$ cat src/rtl/mips_pipe_pkg.sv
`default_nettype none
// ============================================================================
//  Module      : mips_pipe_pkg
//  Description : Shared types and constants for the 5-stage MIPS pipeline:
//                ALUOp classes, datapath widths, the packed control bundle
//                and the all-zero NOP control word.
//  Revision    : 1.0  initial release
// ============================================================================
package mips_pipe_pkg;

  localparam int REG_W  = 5;
  localparam int DATA_W = 32;

  // ALU operation classes handed from decode to the ALU control unit
  localparam logic [1:0] ALUOP_ADD   = 2'b00;
  localparam logic [1:0] ALUOP_SUB   = 2'b01;
  localparam logic [1:0] ALUOP_RTYPE = 2'b10;
  localparam logic [1:0] ALUOP_IMM   = 2'b11;

  typedef struct packed {
    logic       RegWrite;
    logic       MemRead;
    logic       MemWrite;
    logic       MemToReg;
    logic       ALUSrc;
    logic       RegDst;
    logic [1:0] ALUOp;
  } ctrl_t;

  // A bubble carries no side effects: no writes, no memory access
  localparam ctrl_t NOP_CTRL = '0;

  // Load in EX whose destination is a source of the instruction in ID.
  // $zero as the load destination is never a real dependency.
  function automatic logic loadUseHit(
    input logic             exMemRead,
    input logic [REG_W-1:0] exRt,
    input logic [REG_W-1:0] idRs,
    input logic [REG_W-1:0] idRt
  );
    return exMemRead && (exRt != '0) && ((exRt == idRs) || (exRt == idRt));
  endfunction

endpackage
`default_nettype wire

$ cat src/rtl/id_ex_hazard_stage_hazard_detect.sv
`default_nettype none
// ============================================================================
//  Module      : hazard_detect
//  Description : Combinational load-use stall detection and the matching
//                PC / IF-ID write enables.
//  Revision    : 1.0  initial release
// ============================================================================
module hazard_detect #(
  parameter int REG_W = 5
) (
  input  logic             i_reset,
  input  logic             i_flush,
  input  logic             i_hold,
  input  logic             i_idExMemRead,
  input  logic [REG_W-1:0] i_idExRegisterRt,
  input  logic [REG_W-1:0] i_ifIdRegisterRs,
  input  logic [REG_W-1:0] i_ifIdRegisterRt,
  output logic             o_stall,
  output logic             o_pcWrite,
  output logic             o_ifIdWrite
);
  import mips_pipe_pkg::*;

  logic w_rawHazard;
  logic w_frontFreeze;

  assign w_rawHazard = loadUseHit(i_idExMemRead, i_idExRegisterRt,
                                  i_ifIdRegisterRs, i_ifIdRegisterRt);

  // A taken branch discards the dependent instruction, a hold freezes
  // everything anyway, and reset state is a NOP: none of them may stall.
  assign o_stall = w_rawHazard && !i_flush && !i_hold && !i_reset;

  // The front end is frozen both for the bubble and for a global hold
  assign w_frontFreeze = o_stall || i_hold;
  assign o_pcWrite     = !w_frontFreeze;
  assign o_ifIdWrite   = !w_frontFreeze;

endmodule
`default_nettype wire

$ cat src/rtl/id_ex_hazard_stage.sv
`default_nettype none
// ============================================================================
//  Module      : id_ex_hazard_stage
//  Description : ID/EX pipeline register with integrated load-use hazard
//                detection. Inserts one bubble per load-use hazard, squashes
//                on flush, freezes on hold and counts inserted bubbles with
//                a saturating counter. The RUN/BUBBLE behaviour follows from
//                the registered MemRead bit alone; there is no state register.
//  Revision    : 1.0  initial release
// ============================================================================
module id_ex_hazard_stage #(
  parameter int DATA_W = 32,
  parameter int REG_W  = 5,
  parameter int CNT_W  = 16
) (
  input  logic              clk,
  input  logic              reset,
  input  logic [REG_W-1:0]  IF_ID_RegisterRs,
  input  logic [REG_W-1:0]  IF_ID_RegisterRt,
  input  logic [REG_W-1:0]  IF_ID_RegisterRd,
  input  logic              ID_RegWrite,
  input  logic              ID_MemRead,
  input  logic              ID_MemWrite,
  input  logic              ID_MemToReg,
  input  logic              ID_ALUSrc,
  input  logic              ID_RegDst,
  input  logic [1:0]        ID_ALUOp,
  input  logic [DATA_W-1:0] ID_ReadData1,
  input  logic [DATA_W-1:0] ID_ReadData2,
  input  logic [DATA_W-1:0] ID_Imm,
  input  logic              Flush,
  input  logic              Hold,
  output logic [REG_W-1:0]  ID_EX_RegisterRs,
  output logic [REG_W-1:0]  ID_EX_RegisterRt,
  output logic [REG_W-1:0]  ID_EX_RegisterRd,
  output logic              ID_EX_RegWrite,
  output logic              ID_EX_MemRead,
  output logic              ID_EX_MemWrite,
  output logic              ID_EX_MemToReg,
  output logic              ID_EX_ALUSrc,
  output logic              ID_EX_RegDst,
  output logic [1:0]        ID_EX_ALUOp,
  output logic [DATA_W-1:0] ID_EX_ReadData1,
  output logic [DATA_W-1:0] ID_EX_ReadData2,
  output logic [DATA_W-1:0] ID_EX_Imm,
  output logic              Stall,
  output logic              PCWrite,
  output logic              IF_ID_Write,
  output logic [CNT_W-1:0]  StallCount
);
  import mips_pipe_pkg::*;

  ctrl_t             w_idCtrl;
  ctrl_t             r_ctrl;
  logic [REG_W-1:0]  r_rs;
  logic [REG_W-1:0]  r_rt;
  logic [REG_W-1:0]  r_rd;
  logic [DATA_W-1:0] r_readData1;
  logic [DATA_W-1:0] r_readData2;
  logic [DATA_W-1:0] r_imm;
  logic [CNT_W-1:0]  r_stallCount;
  logic              w_stall;
  logic              w_pcWrite;
  logic              w_ifIdWrite;
  logic              w_countSat;

  assign w_idCtrl = '{RegWrite: ID_RegWrite, MemRead: ID_MemRead,
                      MemWrite: ID_MemWrite, MemToReg: ID_MemToReg,
                      ALUSrc: ID_ALUSrc, RegDst: ID_RegDst, ALUOp: ID_ALUOp};

  hazard_detect #(
    .REG_W (REG_W)
  ) u_hazard_detect (
    .i_reset          (reset),
    .i_flush          (Flush),
    .i_hold           (Hold),
    .i_idExMemRead    (r_ctrl.MemRead),
    .i_idExRegisterRt (r_rt),
    .i_ifIdRegisterRs (IF_ID_RegisterRs),
    .i_ifIdRegisterRt (IF_ID_RegisterRt),
    .o_stall          (w_stall),
    .o_pcWrite        (w_pcWrite),
    .o_ifIdWrite      (w_ifIdWrite)
  );

  assign w_countSat = &r_stallCount;

  // Pipeline register: reset > flush > hold > bubble > capture
  always_ff @(posedge clk) begin
    if (reset) begin
      r_ctrl       <= NOP_CTRL;
      r_rs         <= '0;
      r_rt         <= '0;
      r_rd         <= '0;
      r_readData1  <= '0;
      r_readData2  <= '0;
      r_imm        <= '0;
      r_stallCount <= '0;
    end else if (Flush || w_stall) begin
      // Both load a bubble; only a load-use bubble is counted
      r_ctrl      <= NOP_CTRL;
      r_rs        <= '0;
      r_rt        <= '0;
      r_rd        <= '0;
      r_readData1 <= '0;
      r_readData2 <= '0;
      r_imm       <= '0;
      if (w_stall && !w_countSat) begin
        r_stallCount <= r_stallCount + CNT_W'(1);
      end
    end else if (!Hold) begin
      r_ctrl      <= w_idCtrl;
      r_rs        <= IF_ID_RegisterRs;
      r_rt        <= IF_ID_RegisterRt;
      r_rd        <= IF_ID_RegisterRd;
      r_readData1 <= ID_ReadData1;
      r_readData2 <= ID_ReadData2;
      r_imm       <= ID_Imm;
    end
  end

  assign ID_EX_RegisterRs = r_rs;
  assign ID_EX_RegisterRt = r_rt;
  assign ID_EX_RegisterRd = r_rd;
  assign ID_EX_RegWrite   = r_ctrl.RegWrite;
  assign ID_EX_MemRead    = r_ctrl.MemRead;
  assign ID_EX_MemWrite   = r_ctrl.MemWrite;
  assign ID_EX_MemToReg   = r_ctrl.MemToReg;
  assign ID_EX_ALUSrc     = r_ctrl.ALUSrc;
  assign ID_EX_RegDst     = r_ctrl.RegDst;
  assign ID_EX_ALUOp      = r_ctrl.ALUOp;
  assign ID_EX_ReadData1  = r_readData1;
  assign ID_EX_ReadData2  = r_readData2;
  assign ID_EX_Imm        = r_imm;
  assign Stall            = w_stall;
  assign PCWrite          = w_pcWrite;
  assign IF_ID_Write      = w_ifIdWrite;
  assign StallCount       = r_stallCount;

endmodule
`default_nettype wire
$ cat config.mk
export PLATFORM = ihp-sg13g2
export DESIGN_NAME = id_ex_hazard_stage
export DESIGN_NICKNAME = d
export VERILOG_FILES = /design/src/rtl/mips_pipe_pkg.sv /design/src/rtl/id_ex_hazard_stage_hazard_detect.sv /design/src/rtl/id_ex_hazard_stage.sv
export SDC_FILE = /design/constraint.sdc
export NUM_CORES = 1
export LEC_CHECK = 0
export BUFFER_PORTS_ARGS = -buffer_cell sg13g2_buf_2
export CAP_MARGIN = 5
export CORE_MARGIN = 20
export CORE_UTILIZATION = 30
export DETAILED_ROUTE_END_ITERATION = 6
export GPL_TIMING_DRIVEN = 0
export PLACE_DENSITY = 0.6
export SETUP_SLACK_MARGIN = 0.4
export SLEW_MARGIN = 40
export SYNTH_ARGS = -nofsm -noshare
export SYNTH_HDL_FRONTEND = slang
export SYNTH_SLANG_ARGS = --single-unit
$ cat constraint.sdc
create_clock -name clk -period 3.08 [get_ports clk]
set_input_delay 0.154 -clock clk [delete_from_list [all_inputs] [get_ports clk]]
set_output_delay 0.154 -clock clk [all_outputs]
set_load 0.02 [all_outputs]
==> impl_metrics.json, run 1 <==
{
  "worstSetupStartpoint": "ID_EX_MemRead",
  "dpl.hpwl_um": 25600,
  "diodes": 0,
  "h-tree-depth": 5,
  "grt_max_degree": 17,
  "area_growth_pct": 48.6,
  "clockRootBuffer": "buf_8",
  "dr.first_iter.drc_count": 236,
  "power.density_nw_per_um2": 280,
  "p_total_mw": 5.04,
  "cts_tree": "done",
  "route.metal3.wl_um": 14200,
  "antenna_found_initial": 0,
  "hold_start": "ID_Imm[26]",
  "endpoint": "ID_EX_RegisterRd[4]",
  "detailed_place.area_um2": 15800,
  "pre_cts_ws_ns": 0.543,
  "placementRows": 52,
  "viasPerCell": 4.92,
  "cts.path.max_buffers": 3,
  "p_leak_nw": 1460,
  "cp-end-kind": "flop",
  "routedWlPerCell_um": 27.2,
  "fin_nets": 1311,
  "grt.total_usage": 0.0737,
  "clk_pin_slew_worst_paths_ns": 0.03,
  "violations": "max-fanout violations",
  "fin_worst_skew_ns": 0.00359,
  "drv_cap": 0,
  "io_buffers": 258,
  "r2r_end": "ID_EX_RegisterRd[4]",
  "numCtsBuffers": 49,
  "drv_fanout": 1,
  "overflow": 0,
  "yosysSeqAreaShare": 0.546,
  "cp.required_ns": 3.31,
  "die_area_um2": 58100,
  "fin_tns_setup_ns": 0,
  "worstPathMaxFanout": 8,
  "wl_metal4_um": 644,
  "worst_setup_path_start_kind": "flop",
  "hold_violations": 0,
  "grt_pass1_wl_um": 48000,
  "clk_latency_ns": 0.36,
  "slew_headroom": 0.706,
  "syn_area_um2": 12100,
  "worstSetupPathType": "flop to flop",
  "grt_pass1_vias": 6466,
  "reg2reg_from": "ID_EX_MemRead",
  "yosysTopAreaCellShare": 0.546,
  "yosysTopAreaCell": "dfrbpq_1",
  "ctsResizeCount": 0,
  "outcome": "complete, but fails checks",
  "fmax_mhz": 408,
  "placed_cells": 1094,
  "whs_ns": 0.0255,
  "detail_route.first_pass.iterations": 4,
  "well_tap_count": 0,
  "synthTopCellsByArea": "dfrbpq_1, a21oi_1, nor2b_1",
  "drtAntennaViolNets": 0,
  "cts_sinks": 135,
  "dr_total_vias": 5871,
  "setup_viol": 0,
  "yosys_warnings": 1,
  "synth_cell_types": 30,
  "drt_wl_total_um": 32500,
  "arrival_ns": 2.68,
  "hold_class": "input pin to flop",
  "die_y_um": 241,
  "drc": 0,
  "period_needed_ns": 2.45,
  "fin_cells": 1193,
  "slew_viol_final": 0,
  "reg2regPathDepth": 12,
  "dieWidth_um": 241,
  "syn_inst": 656,
  "rsz0062_at_grt": "no",
  "gp_congestion": 0.575,
  "setup_slack_ns": 0.630,
  "drive_gt1_frac": 0.365,
  "final_util": 0.457,
  "postLayoutCellArea_um2": 18000,
  "core_um2": 39400,
  "tightestPinTransition_ns": 0.737,
  "synth.avg_cell_area_um2": 18.5,
  "reg2reg_slack_ns": 0.63,
  "fillers": 2406,
  "period_share": 0.795,
  "wl_metal2_um": 17700,
  "ir_drop_mv": 5.15,
  "start_util": 0.307,
  "synth_seq_cells": 135,
  "ioPinCount": 261
}
[where the power goes]
part	internal, mW	total, mW	switching (mW)
Sequential	2.43	2.45	0.0162
Clock	1.54	2.19	0.646
Combinational	0.201	0.399	0.198
Total	4.18	5.04	0.861
[cell type report]
cell class | count | area [um2] | area share
multi-input combinational | 464 | 4560 | 0.253
inverter | 3 | 16.3 | 0.000907
clock inverter | 7 | 38.1 | 0.00212
tie | 135 | 980 | 0.0544
timing repair buffer | 347 | 3380 | 0.187
clock buffer | 49 | 1500 | 0.0835
sequential | 135 | 6610 | 0.367
buffer | 53 | 927 | 0.0515
[cell usage in the layout (no fill, tap or decap), types with 27 or more instances in the layout]
cell type,Yosys,routed
nor2_1,34,34
a21oi_1,127,127
nor2b_1,126,126
buf_2,3,261
tiehi,1,135
buf_8,5,38
buf_1,29,75
dfrbpq_1,135,135
nor2_2,100,100
dlygate4sd3_1,0,43
buf_16,11,27
[state kept, by name, summed over array words and instances (netlist names), 2 cells and up]
signal,count
ID_EX_ALUOp,2
ID_EX_ReadData1,32
ID_EX_RegisterRs,5
ID_EX_ReadData2,32
StallCount,16
ID_EX_Imm,32
ID_EX_RegisterRt,5
ID_EX_RegisterRd,5
[metal layers]
| metal | vias to the layer above | share of wire | global-route usage |
|---|---|---|---|
| Metal5 | - | 0 | 0 |
| Metal4 | 0 | 0.020 | 0.00128 |
| Metal3 | 56 | 0.44 | 0.118 |
| Metal2 | 2608 | 0.54 | 0.182 |
| Metal1 | 3207 | - | - |
[critical path, cell delays in order, from the launching register on]
cell,delay (ns)
dfrbpq_1,0.21
inv_1,0.06
nor4_2,0.18
buf_8,0.12
buf_1,0.16
nand2_2,0.09
o21ai_1,0.13
buf_2,0.15
buf_16,0.09
buf_1,0.55
buf_16,0.22
buf_1,0.27
nor2_2,0.08
[synthesized netlist by cell type (all sizes together)]
cell,number
tiehi,1
nor4,4
nand3,3
inv,3
a21oi,127
o21ai,8
dfrbpq,135
buf,53
or3,7
xor2,10
and2,4
nor2b,126
a22oi,1
and3,1
nor2,134
nand2b,1
nor3,8
a21o,1
nand2,7
and4,4
mux2,8
nand4,10
[kinds of logic (layout without fill, tap and decap cells)]
| kind of cell | count (synthesis) | in the layout | synth area share |
|---|---|---|---|
| and+or+nand+nor | 309 | 309 | 0.249 |
| AOI/OAI and AO/OA | 137 | 137 | 0.103 |
| DFF | 135 | 135 | 0.546 |
| buffers and inverters | 56 | 459 | 0.0778 |
| xor gates and xnor gates | 10 | 10 | 0.0120 |
| muxes | 8 | 8 | 0.0120 |
| other | 1 | 135 | 0.000599 |
[how the worst min path moves through the flow]
stage	endpoint	depth (start not counted)
2_1_floorplan	ID_EX_ReadData1[10]	3
3_3_place_gp	ID_EX_ReadData1[17]	2
3_5_place_dp	ID_EX_ReadData1[17]	2
4_1_cts	ID_EX_Imm[26]	4
5_1_grt	ID_EX_Imm[10]	4
6_report	ID_EX_Imm[26]	4
[timing repair]
item,4_1_cts,5_1_grt
hold buffers,40,3
hold endpoints to repair,40,3
setup buffers,0,0
Power figures use the tool's default switching activity.
==> run 2, diff against run 1 <==
- clock period: 3.08 -> 2.4 ns (I/O delays scaled with it)
==> impl_metrics.json, run 2 (synthesis gave the netlist of run 1 again) <==
{
  "fin_tns_setup_ns": 0,
  "start_util": 0.307,
  "cp.required_ns": 2.28,
  "clockRootBuffer": "buf_8",
  "fin_cells": 1268,
  "cts.path.max_buffers": 3,
  "io_buffers": 258,
  "cp-end-kind": "output port",
  "cts_tree": "done",
  "die_y_um": 241,
  "cp.buffers_inverters": 5,
  "antenna_found_initial": 0,
  "dpl.hpwl_um": 25600,
  "viasPerCell": 4.90,
  "well_tap_count": 0,
  "arrival_ns": 1.70,
  "crit_family": "buffers and inverters",
  "final_util": 0.489,
  "drt_wl_total_um": 33900,
  "dr_total_vias": 6215,
  "diodes": 0,
  "final_cell_mix": "buf_2, dfrbpq_1, tiehi",
  "power.density_nw_per_um2": 340,
  "whs_ns": 0.0321,
  "drv_fanout": 1,
  "drive_gt1_frac": 0.350,
  "metal4_usage": 0.00503,
  "fillers": 2309,
  "placed_cells": 1094,
  "cts_sinks": 135,
  "h-tree-depth": 5,
  "cp_slowest_cell": "dfrbpq_1",
  "tightestPinTransition_ns": 0.316,
  "period_share": 0.758,
  "worstSetupPathType": "flop to output port",
  "fmax_mhz": 550,
  "outcome": "complete, but fails checks",
  "worstPathMaxFanout": 8,
  "die_area_um2": 58100,
  "grt_util_metal3": 0.120,
  "path_cells": "xor2_1 > nor3_1 > a22oi_1 > buf_4 > buf_4 > buf_1 > nor2_1 > nor2_1 > buf_1 > buf_2",
  "hold_violations": 0,
  "slew_headroom": 0.874,
  "area_growth_pct": 59.0,
  "setup_viol": 0,
  "p_leak_nw": 1420,
  "grt_max_degree": 17,
  "grtUsagemetal2": 0.191,
  "dr.first_iter.drc_count": 258,
  "ioPinCount": 261,
  "rsz0062_at_grt": "no",
  "placementRows": 52,
  "dieWidth_um": 241,
  "routedWlPerCell_um": 26.7,
  "clk_latency_ns": 0.36,
  "clk_pin_slew_worst_paths_ns": 0.03,
  "overflow": 0,
  "fin_nets": 1386,
  "drv_cap": 0,
  "ir_drop_mv": 4.76,
  "grt_pass1_wl_um": 50700,
  "numCtsBuffers": 49,
  "p_total_mw": 6.54,
  "detail_route.first_pass.iterations": 4,
  "slew_viol_final": 0,
  "grt_pass1_vias": 6877,
  "drtAntennaViolNets": 0,
  "slowest_delay_ns": 0.23,
  "core_um2": 39400,
  "period_needed_ns": 1.82,
  "final_common_cell": "buf_2",
  "drc": 0,
  "hold_class": "input pin to flop",
  "grt.total_usage": 0.0770,
  "worst_setup_path_start_kind": "flop",
  "fin_worst_skew_ns": 0.00403,
  "violations": "max-fanout violations",
  "busiest_layer": "Metal2",
  "gp_congestion": 0.575
}
[run 2: cell types whose count changed in the layout (fill, tap and decap cells not counted)]
cell | previous run | this run
dlygate4sd3_1 | 43 | 118
buf_2 | 261 | 268
buf_8 | 38 | 39
buf_4 | 5 | 6
buf_1 | 75 | 66
[run 2: path summary, 6_finish.rpt]
| check | startpoint | to | slack [ns] | depth (start not counted) |
|---|---|---|---|---|
| worst max register to register | ID_EX_MemRead | ID_EX_ReadData1[9] | 0.58 | 12 |
| worst max-delay path | ID_EX_RegisterRt[4] | PCWrite | 0.58 | 10 |
| worst min register to register | ID_EX_ReadData1[17] | ID_EX_ReadData1[17] | 0.31 | 2 |
| worst min-delay path | IF_ID_RegisterRs[4] | ID_EX_RegisterRs[4] | 0.03 | 4 |
[run 2: worst register-to-register path, stage delays in order, from the launching register on]
cell	delay, ns
dfrbpq_1	0.22
inv_1	0.06
nor4_2	0.17
buf_8	0.11
buf_1	0.16
nand2_2	0.09
o21ai_1	0.13
buf_2	0.14
buf_8	0.09
buf_1	0.17
buf_8	0.13
buf_1	0.16
nor2_1	0.07
[run 2: what timing repair did]
item	in CTS	in global routing
endpoints found under the setup margin	80	62
endpoints found under the hold margin	118	0
pin swaps	0	0
gates resized for setup	7	5
hold buffers	118	0
setup buffers	0	0
gates cloned	0	0
[run 2: layout make-up]
cell class | count | area [um2] | area share
Buffer | 53 | 927 | 0.0481
Clock buffer | 49 | 1500 | 0.0780
Clock inverter | 7 | 38.1 | 0.00198
Inverter | 3 | 16.3 | 0.000847
Multi-Input combinational cell | 464 | 4560 | 0.236
Sequential cell | 135 | 6610 | 0.343
Tie cell | 135 | 980 | 0.0508
Timing Repair Buffer | 422 | 4640 | 0.241
[run 2: layer usage]
| layer | part of all wire | vias up | wire [um] |
|---|---|---|---|
| Metal1 | - | 3361 | - |
| Metal2 | 0.55 | 2771 | 18500 |
| Metal3 | 0.43 | 83 | 14400 |
| Metal4 | 0.028 | 0 | 958 |
| Metal5 | 0 | - | 0 |
[run 2: power breakdown]
group / internal (mW) / switching [mW]
clock network: 1.98 / 0.828
registers: 3.12 / 0.0214
logic: 0.321 / 0.271
[run 2: stage by stage]
step           setup WS [ns]  instance area (um2)
3_5_place_dp          -0.137                15800
4_1_cts                0.403                19300
6_report               0.582                19300
3_3_place_gp            1.03                15400
2_1_floorplan           1.05                13100
5_1_grt                0.406                19300
==> run 3, diff against run 2 <==
- clock period: 2.4 -> 1.8 ns (I/O delays scaled with it)
==> impl_metrics.json, run 3 (synthesis gave the netlist of run 1 again) <==
{
  "outcome": "complete, but fails checks",
  "violations": "max-fanout violations",
  "detail_route.first_pass.iterations": 4,
  "die_y_um": 241,
  "placementRows": 52,
  "hold_violations": 0,
  "gp_congestion": 0.575,
  "clockRootBuffer": "buf_8",
  "final_cell_mix": "buf_2, tiehi, dfrbpq_1",
  "slowest_delay_ns": 0.20,
  "io_buffers": 258,
  "clkPwrFrac": 0.422,
  "worstSetupPathType": "flop to flop",
  "cts.path.max_buffers": 3,
  "switching_share": 0.172,
  "power.internal_mw": 7.36,
  "well_tap_count": 0,
  "dr.first_iter.drc_count": 291,
  "drv_cap": 0,
  "dieWidth_um": 241,
  "cp.buffers_inverters": 9,
  "period_share": 0.827,
  "critical_path.most_common_cell": "buf_16",
  "setup_viol": 0,
  "grt_pass1_vias": 7071,
  "crit_family": "buffers and inverters",
  "worst_setup_path_start_kind": "flop",
  "whs_ns": 0.0431,
  "area_growth_pct": 72.0,
  "numCtsBuffers": 49,
  "period_needed_ns": 1.49,
  "drtAntennaViolNets": 0,
  "cp.required_ns": 2.04,
  "comb_power_share": 0.107,
  "grt_max_degree": 17,
  "antenna_found_initial": 0,
  "fillers": 2183,
  "route.metal3.wl_um": 14700,
  "diodes": 0,
  "overflow": 0,
  "dr_total_vias": 6379,
  "worstPathMaxFanout": 8,
  "drv_fanout": 1,
  "fin_cells": 1309,
  "p_leak_nw": 1360,
  "arrival_ns": 1.72,
  "drt_wl_total_um": 34900,
  "cp-end-kind": "flop",
  "pre_cts_ws_ns": -0.737,
  "grt_pass1_wl_um": 51900,
  "rsz0062_at_grt": "yes",
  "slew_headroom": 0.873,
  "clk_latency_ns": 0.36,
  "drc": 0,
  "fin_tns_setup_ns": 0,
  "placed_cells": 1094,
  "wl_metal4_um": 1010,
  "h-tree-depth": 5,
  "tightestPinTransition_ns": 0.318,
  "dpl.hpwl_um": 25600,
  "drive_gt1_frac": 0.386,
  "routedWlPerCell_um": 26.6,
  "cts_sinks": 135,
  "ioPinCount": 261,
  "postLayoutCellArea_um2": 20900,
  "final_common_cell": "buf_2",
  "slew_viol_final": 0,
  "hold_class": "input pin to flop",
  "grt.total_usage": 0.0788,
  "power.density_nw_per_um2": 426,
  "die_area_um2": 58100,
  "setup_slack_ns": 0.312,
  "cts_tree": "done",
  "clk_pin_slew_worst_paths_ns": 0.03,
  "wl_metal2_um": 19200,
  "fin_worst_skew_ns": 0.00360,
  "viasPerCell": 4.87,
  "power_switching_mw": 1.53,
  "detailed_place.area_um2": 15800,
  "core_um2": 39400,
  "path_cells": "buf_2 > nor4_2 > nand2b_1 > buf_4 > buf_8 > nand2_2 > o21ai_1 > buf_2 > buf_16 > buf_16 > buf_16 > buf_16 > buf_16 > nor2_2",
  "start_util": 0.307,
  "power_frac_seq": 0.471,
  "fmax_mhz": 672,
  "ir_drop_mv": 4.95,
  "cp_slowest_cell": "dfrbpq_2",
  "fin_nets": 1427
}
[run 3: path summary, 6_finish.rpt]
| check | startpoint | endpoint | slack [ns] | depth (start not counted) |
|---|---|---|---|---|
| worst max-delay path | ID_EX_RegisterRt[0] | ID_EX_ReadData2[28] | 0.31 | 14 |
| worst min-delay path | Hold | ID_EX_ReadData1[19] | 0.04 | 5 |
| worst max register to register | ID_EX_RegisterRt[0] | ID_EX_ReadData2[28] | 0.31 | 14 |
| worst min register to register | ID_EX_ReadData1[19] | ID_EX_ReadData1[19] | 0.31 | 2 |
[run 3: what timing repair did]
item	4_1_cts	5_1_grt
endpoints found under the hold margin	122	0
gates resized for setup	106	25
pin swaps	103	24
setup buffers	30	9
endpoints found under the setup margin	122	132
hold buffers	120	0
[run 3: power groups by stage]
stage               logic (mW)  registers (mW)  clock network [mW]
floorplan                0.327            4.26                   0
global placement         0.590            4.22                   0
detailed placement       0.627            4.22                   0
CTS                      0.917            4.19                3.83
global route              1.02            4.19                3.98
finish                   0.952            4.19                3.75
[run 3: layer usage]
metal | track usage | part of all wire
Metal5 | 0 | 0
Metal2 | 0.197 | 0.55
Metal4 | 0.00503 | 0.029
Metal3 | 0.122 | 0.42
[run 3: final cells by class]
class | instances | area, um2 | area share
plain buffers | 53 | 960 | 0.0460
clock buffers | 49 | 1500 | 0.0721
clock inverters | 7 | 38.1 | 0.00183
inverters | 3 | 16.3 | 0.000783
multi-input cells | 464 | 4660 | 0.223
flip-flops and latches | 135 | 6620 | 0.318
tie cells | 135 | 980 | 0.0470
repair buffers | 463 | 6070 | 0.291
[run 3: metrics by stage]
step                      utilization  total power, mW
after floorplan                     -             4.59
after global placement          0.391             4.81
after detailed placement        0.400             4.85
after CTS                       0.520             8.94
after global routing            0.529             9.20
final                           0.529             8.89
[run 3: worst min-delay path: cells and delay by family]
family | cells | cell delay [ns]
AOI/OAI and AO/OA | 1 | 0.04
and+or+nand+nor | 2 | 0.08
buffers and inverters | 2 | 0.16
